--- src/rtl/run_ctrl_pkg.sv ---
// Shared types and constants for the processor_arm run-control sequencer.
package run_ctrl_pkg;

    typedef enum logic [2:0] {
        IDLE  = 3'd0,
        RESET = 3'd1,
        RUN   = 3'd2,
        DUMP  = 3'd3,
        DONE  = 3'd4
    } run_state_t;

    localparam logic [63:0] DEFAULT_HALT_ADDR = 64'hFF8;

endpackage

--- src/rtl/sat_counter.sv ---
// Up-counter with synchronous clear (priority over increment) that holds at all-ones.
module sat_counter #(
    parameter int W = 16
) (
    input  logic         clk,
    input  logic         reset,
    input  logic         clr,
    input  logic         inc,
    output logic [W-1:0] count
);

    always_ff @(posedge clk or posedge reset) begin
        if (reset) begin
            count <= '0;
        end else if (clr) begin
            count <= '0;
        end else if (inc && !(&count)) begin
            count <= count + W'(1);
        end
    end

endmodule

--- src/rtl/run_controller.sv ---
// Run-control sequencer: holds processor_arm in reset, lets it run until timeout or a
// halt store, requests a memory dump, then reports run statistics.
module run_controller
    import run_ctrl_pkg::*;
#(
    parameter int          N            = 64,
    parameter int          CW           = 16,
    parameter int          RESET_CYCLES = 2,
    parameter int          RUN_CYCLES   = 500,
    parameter int          DUMP_CYCLES  = 2,
    parameter bit          HALT_EN      = 1'b1,
    parameter logic [N-1:0] HALT_ADDR   = N'(DEFAULT_HALT_ADDR)
) (
    input  logic          CLOCK_50,
    input  logic          reset,
    input  logic          start,
    input  logic          DM_writeEnable,
    input  logic [N-1:0]  DM_addr,
    input  logic [N-1:0]  DM_writeData,
    output logic          cpu_reset,
    output logic          dump,
    output logic          busy,
    output logic          done,
    output logic          timeout,
    output logic [CW-1:0] cycle_count,
    output logic [CW-1:0] write_count,
    output logic [N-1:0]  last_addr,
    output logic [N-1:0]  last_data
);

    localparam logic [CW-1:0] RESET_LAST = CW'(RESET_CYCLES - 1);
    localparam logic [CW-1:0] DUMP_LAST  = CW'(DUMP_CYCLES - 1);
    localparam logic [CW-1:0] RUN_LIMIT  = CW'(RUN_CYCLES);

    run_state_t    state;
    run_state_t    next_state;
    logic [CW-1:0] phase;
    logic [CW-1:0] cycle_next;
    logic          phase_clr;
    logic          phase_inc;
    logic          stats_clr;
    logic          run_timeout;
    logic          run_store;
    logic          halt_hit;

    assign run_store  = (state == RUN) && DM_writeEnable;
    assign halt_hit   = HALT_EN && run_store && (DM_addr == HALT_ADDR);
    assign cycle_next = cycle_count + CW'(1);

    // One phase counter times both the RESET and DUMP windows; it is cleared on every entry.
    sat_counter #(.W(CW)) phase_ctr (
        .clk   (CLOCK_50),
        .reset (reset),
        .clr   (phase_clr),
        .inc   (phase_inc),
        .count (phase)
    );

    sat_counter #(.W(CW)) write_ctr (
        .clk   (CLOCK_50),
        .reset (reset),
        .clr   (stats_clr),
        .inc   (run_store),
        .count (write_count)
    );

    always_comb begin
        next_state  = state;
        phase_clr   = 1'b0;
        phase_inc   = 1'b0;
        stats_clr   = 1'b0;
        run_timeout = 1'b0;
        case (state)
            IDLE, DONE: begin
                if (start) begin
                    next_state = RESET;
                    phase_clr  = 1'b1;
                    stats_clr  = 1'b1;
                end
            end
            RESET: begin
                if (phase == RESET_LAST) begin
                    next_state = RUN;
                    phase_clr  = 1'b1;
                end else begin
                    phase_inc = 1'b1;
                end
            end
            RUN: begin
                // A halt store on the last allowed cycle still counts as a halt, not a timeout.
                if (halt_hit) begin
                    next_state = DUMP;
                    phase_clr  = 1'b1;
                end else if (cycle_next == RUN_LIMIT) begin
                    next_state  = DUMP;
                    phase_clr   = 1'b1;
                    run_timeout = 1'b1;
                end
            end
            DUMP: begin
                if (phase == DUMP_LAST) begin
                    next_state = DONE;
                end else begin
                    phase_inc = 1'b1;
                end
            end
            default: next_state = IDLE;
        endcase
    end

    // Outputs are decoded from the next state so they change on the same edge as the state.
    always_ff @(posedge CLOCK_50 or posedge reset) begin
        if (reset) begin
            state     <= IDLE;
            cpu_reset <= 1'b1;
            dump      <= 1'b0;
            busy      <= 1'b0;
            done      <= 1'b0;
        end else begin
            state     <= next_state;
            cpu_reset <= (next_state == IDLE) || (next_state == RESET);
            dump      <= (next_state == DUMP);
            busy      <= (next_state == RESET) || (next_state == RUN) || (next_state == DUMP);
            done      <= (next_state == DONE);
        end
    end

    always_ff @(posedge CLOCK_50 or posedge reset) begin
        if (reset) begin
            timeout     <= 1'b0;
            cycle_count <= '0;
            last_addr   <= '0;
            last_data   <= '0;
        end else if (stats_clr) begin
            timeout     <= 1'b0;
            cycle_count <= '0;
            last_addr   <= '0;
            last_data   <= '0;
        end else begin
            if (state == RUN) begin
                cycle_count <= cycle_next;
            end
            if (run_store) begin
                last_addr <= DM_addr;
                last_data <= DM_writeData;
            end
            if (run_timeout) begin
                timeout <= 1'b1;
            end
        end
    end

endmodule
--- config.mk ---
export PLATFORM = asap7
export DESIGN_NAME = run_controller
export DESIGN_NICKNAME = d
export VERILOG_FILES = /design/src/rtl/run_ctrl_pkg.sv /design/src/rtl/sat_counter.sv /design/src/rtl/run_controller.sv
export SDC_FILE = /design/constraint.sdc
export NUM_CORES = 1
export LEC_CHECK = 0
export BUFFER_PORTS_ARGS = -buffer_cell BUFx3_ASAP7_75t_R
export CAP_MARGIN = 20
export CELL_PAD_IN_SITES_DETAIL_PLACEMENT = 0
export CELL_PAD_IN_SITES_GLOBAL_PLACEMENT = 1
export CORE_ASPECT_RATIO = 1.25
export CORE_MARGIN = 1.5
export CORE_UTILIZATION = 41
export CORNER = TC
export CTS_BUF_LIST = BUFx16f_ASAP7_75t_R
export DETAILED_ROUTE_END_ITERATION = 8
export PLACE_DENSITY = 0.81
export RECOVER_POWER = 25
export SLEW_MARGIN = 20
export SYNTH_ARGS = -nofsm -noshare
export SYNTH_HDL_FRONTEND = slang
export SYNTH_SLANG_ARGS = --single-unit
--- constraint.sdc ---
# times in ps, capacitances in fF
create_clock -name CLOCK_50 -period 922 [get_ports CLOCK_50]
set_input_delay 92.2 -clock CLOCK_50 [delete_from_list [all_inputs] [get_ports CLOCK_50]]
set_output_delay 92.2 -clock CLOCK_50 [all_outputs]
set_load 1 [all_outputs]
==> summary.log <==
[sta] number of hold violations in the final report 0
[worst_setup_path] arrival time of the worst setup path 722 ps
[power] clock share of power 40.8%
[cts] Clock Tree Buf Depth 2
[sta] post-route clock skew 6.53 ps
[final_layout] Register Area 69.4 um^2
[worst_setup_path] crit path max-delay cell type INVx1
[power] leakage power figure 129 nW
[logic_synthesis] count of unique library cells instantiated by Yosys 29
[routing] overall via count from detail_route 10300
[cts] later-pin clock latency in the skew report 62 ps
[worst_setup_path] sort of element at the end of the critical path async pin
[logic_synthesis] commonest cells in the synthesized netlist 188 x INVx1, 183 x DFFASRHQNx1, 149 x AO21x1
[worst_setup_path] maximum fanout count along the critical path 76
[cts] Sink Count 183
[floorplan] # rows 72
[floorplan] Top-Level Pins 297
[worst_setup_path] Buffers & Inverters on Critical Path 5
[final_layout] Final Net Count 1495
[cts] postcts setup bufs 0
[cts] depth of the CTS H-tree 4
[routing] vias per cell 6.76
[worst_setup_path] cell repeated most along the worst path BUFx2
[final_layout] fraction of final layout cells with drive strength greater than 1 29.1%
[power] net switching power of the design 0.159 mW
[global_routing] global routing usage summed across all routing layers 9.66%
[sta] slew at the pin closest to its max-slew limit 660 ps
[global_routing] total global routing overflow 0
[worst_setup_path] critical path data required time 998 ps
[worst_setup_path] maximum single-stage delay on the critical path 264 ps
[floorplan] die extent in y 22.8 um
[logic_synthesis] Avg Synthesized Cell Area 0.140 um^2
[routing] First-pass DRT Iterations 4
[logic_synthesis] post-synthesis sequential element count 183
[worst_hold_path] Cells on Worst Hold Path 2
[power] Combinational Power Share 21.6%
[logic_synthesis] Yosys Warn Count 1
[placed_design] gpl congestion 0.552
[run] # Max-Cap Violations 1
[power] Seq pwr share 37.6%
[placed_design] post-DP HPWL 2.56 mm
[cts] TritonCTS clock tree built
[logic_synthesis] Mapped Area 129 um^2
[routing] first-iteration detailed-routing DRC count 345
[floorplan] placeable core region 308 um^2
[cts] Post-CTS Hold Buffers 0
[sta] minimum clock period after layout 646 ps
[routing] total detailed-routing wirelength 3.51 mm
[logic_synthesis] fraction of synthesized cell area taken by the top area cell type 54.0%
[routing] DRT antenna net count 0
[global_routing] via count of the first global-routing pass 8854
[placed_design] number of cells in the design after placement 1484
[power] Internal 0.395 mW
[worst_setup_path] R2R depth 7
[worst_hold_path] type of the most critical hold path primary input to flop
[cts] CTS Root Buffer Type BUFx16f
[worst_setup_path] logic depth of the worst path, buffers included 5
[cts] Clk pin slew, worst setup/hold paths 12 ps
[global_routing] pin count of the biggest net entering global routing 109
[worst_setup_path] Worst Setup Start Kind primary input
[placed_design] buffers added on ports 296
[sta] number of failing setup endpoints in the final timing report 0
[final_layout] fin cells 1519
[logic_synthesis] leading area contributor after synthesis DFFASRHQNx1
[logic_synthesis] Primary FF master, synth DFFASRHQNx1
[final_layout] total inserted antenna cells 0
[logic_synthesis] number of instances in the synthesized netlist 917
[power] worst vdd ir 1.91 mV
[sta] final sum of negative setup slack 0 ps
[cts] number of buffers inserted during clock tree synthesis 17
[routing] number of remaining DRC errors 0
[sta] setup repair after global routing missed its margin false
[outcome] status finished, violations left
[sta] Final period util 70.0%
[floorplan] overall die area 429 um^2
[final_layout] Filler Cell Count 1686
[final_layout] area taken by multi-input logic gates 46.2 um^2
[sta] f_max 1550 MHz
[logic_synthesis] library cell with the highest instance count after synthesis INVx1
[sta] final count of pins violating max slew 77
[floorplan] Die X 18.8 um
[sta] worst slew margin relative to its limit -106%
[outcome] violated checks max-capacitance violations, max-slew violations
[sta] tightest hold margin 50.2 ps
[cts] Resized cells post-CTS 0
[worst_setup_path] WS Path Type primary input to async pin
[logic_synthesis] ranking of synthesized cells by area DFFASRHQNx1 54%, AO21x1 10%, AND3x1 9.5%, INVx1 6.4%, BUFx2 3.2%
[power] net switching share of the total power 28.7%
[routing] wire per inst 2.31 um
[global_routing] global-route wire length before repair 5.21 mm
[final_layout] final design utilization 55.2%
[worst_setup_path] cells along the critical path BUFx2, INVx1, BUFx2, BUFx2, BUFx24
[final_layout] signed area change from the synthesized netlist to the final layout 32.2%
[logic_synthesis] share of synthesized registers carrying an async set or reset 100%
[power] cell area power density 3260 mW/mm^2
[worst_setup_path] kind of cell adding the most delay to the critical path buffers and inverters
[logic_synthesis] Seq/Total Area, Yosys 54.0%
[floorplan] initial core utilization 41.8%
[power] post-layout total power 0.553 mW
-- worst paths after layout --
check	from	endpoint	slack [ps]
min	DM_writeData[63]	last_data[63]	50
min reg2reg	cycle_count[13]	cycle_count[13]	71
max	reset	write_ctr.count[6]	276
max in group CLOCK_50	state[1]	last_data[26]	414
min in group asynchronous	reset	last_data[46]	205
max reg2reg	state[1]	last_data[26]	414
-- placed cells by master, fill, tap and decap left out, drive strengths merged, types with 10 or more instances in the layout --
cell type	Yosys	routed
OAI21	21	21
BUF	61	323
OR3	20	20
OR5	13	13
TIEHI	1	183
XNOR2	16	16
AND2	17	17
OA21	17	17
DFFASRHQN	183	183
OR4	29	29
NOR2	10	10
AO21	149	149
INV	188	202
NAND2	13	13
AO32	10	10
AND3	140	140
-- worst reg2reg max path, delay by kind of cell, from the launching register on --
kind	cells	stage delay (ps)
AO/OA/AOI/OAI	1	17
AND/OR/NAND/NOR	3	173
flip-flops	1	75
buffers and inverters	3	220
-- registers in the layout, indices dropped and copies added, names as in the netlist --
register,flops
busy,1
cpu_reset,1
cycle_count,16
done,1
dump,1
last_addr,64
last_data,64
phase_ctr.count,16
state,2
timeout,1
write_ctr.count,16
-- routing by layer --
metal  routed length [um]  share of wire [%]  up-vias  track usage, %
M1                      -                  -     3729               -
M2                   1320                 38     5635            22.1
M3                   1560                 44      739            17.4
M4                    386                 11      168            4.04
M5                    241                6.9        0            4.35
M6                      0                  0        0               0
M7                      0                  0        -               0
-- per-stage QoR --
stage	worst slack, ps	cell area (um^2)
after floorplan	135	136
after global placement	419	163
after detailed placement	420	163
after CTS	421	169
after global routing	226	170
final	276	170
-- power by group through the flow --
stage | clock network, mW | logic [mW] | registers (mW)
2_1_floorplan | 0 | 0.0672 | 0.211
4_1_cts | 0.229 | 0.119 | 0.208
5_1_grt | 0.236 | 0.126 | 0.209
3_3_place_gp | 0 | 0.118 | 0.211
3_5_place_dp | 0 | 0.119 | 0.211
6_report | 0.226 | 0.120 | 0.208
-- area by class of cell --
class	instances	share of cell area [%]
inverters	188	4.84
repair buffers	306	16.2
flip-flops and latches	183	40.8
clock buffers	17	3.21
clock inverters	14	0.532
tie cells	183	4.71
well taps	144	2.47
multi-input cells	484	27.2
-- logic make-up (layout without fill, tap and decap cells) --
| kind of cell | count (synthesis) | after routing | share of synthesized area [%] |
|---|---|---|---|
| DFF | 183 | 183 | 54.0 |
| and+or+nand+nor | 259 | 259 | 18.4 |
| AOI/OAI and AO/OA | 207 | 207 | 15.3 |
| other | 1 | 183 | 0.0340 |
| xor gates and xnor gates | 18 | 18 | 2.25 |
| buffers and inverters | 249 | 525 | 10.0 |
(Power assumes the default switching activity.)
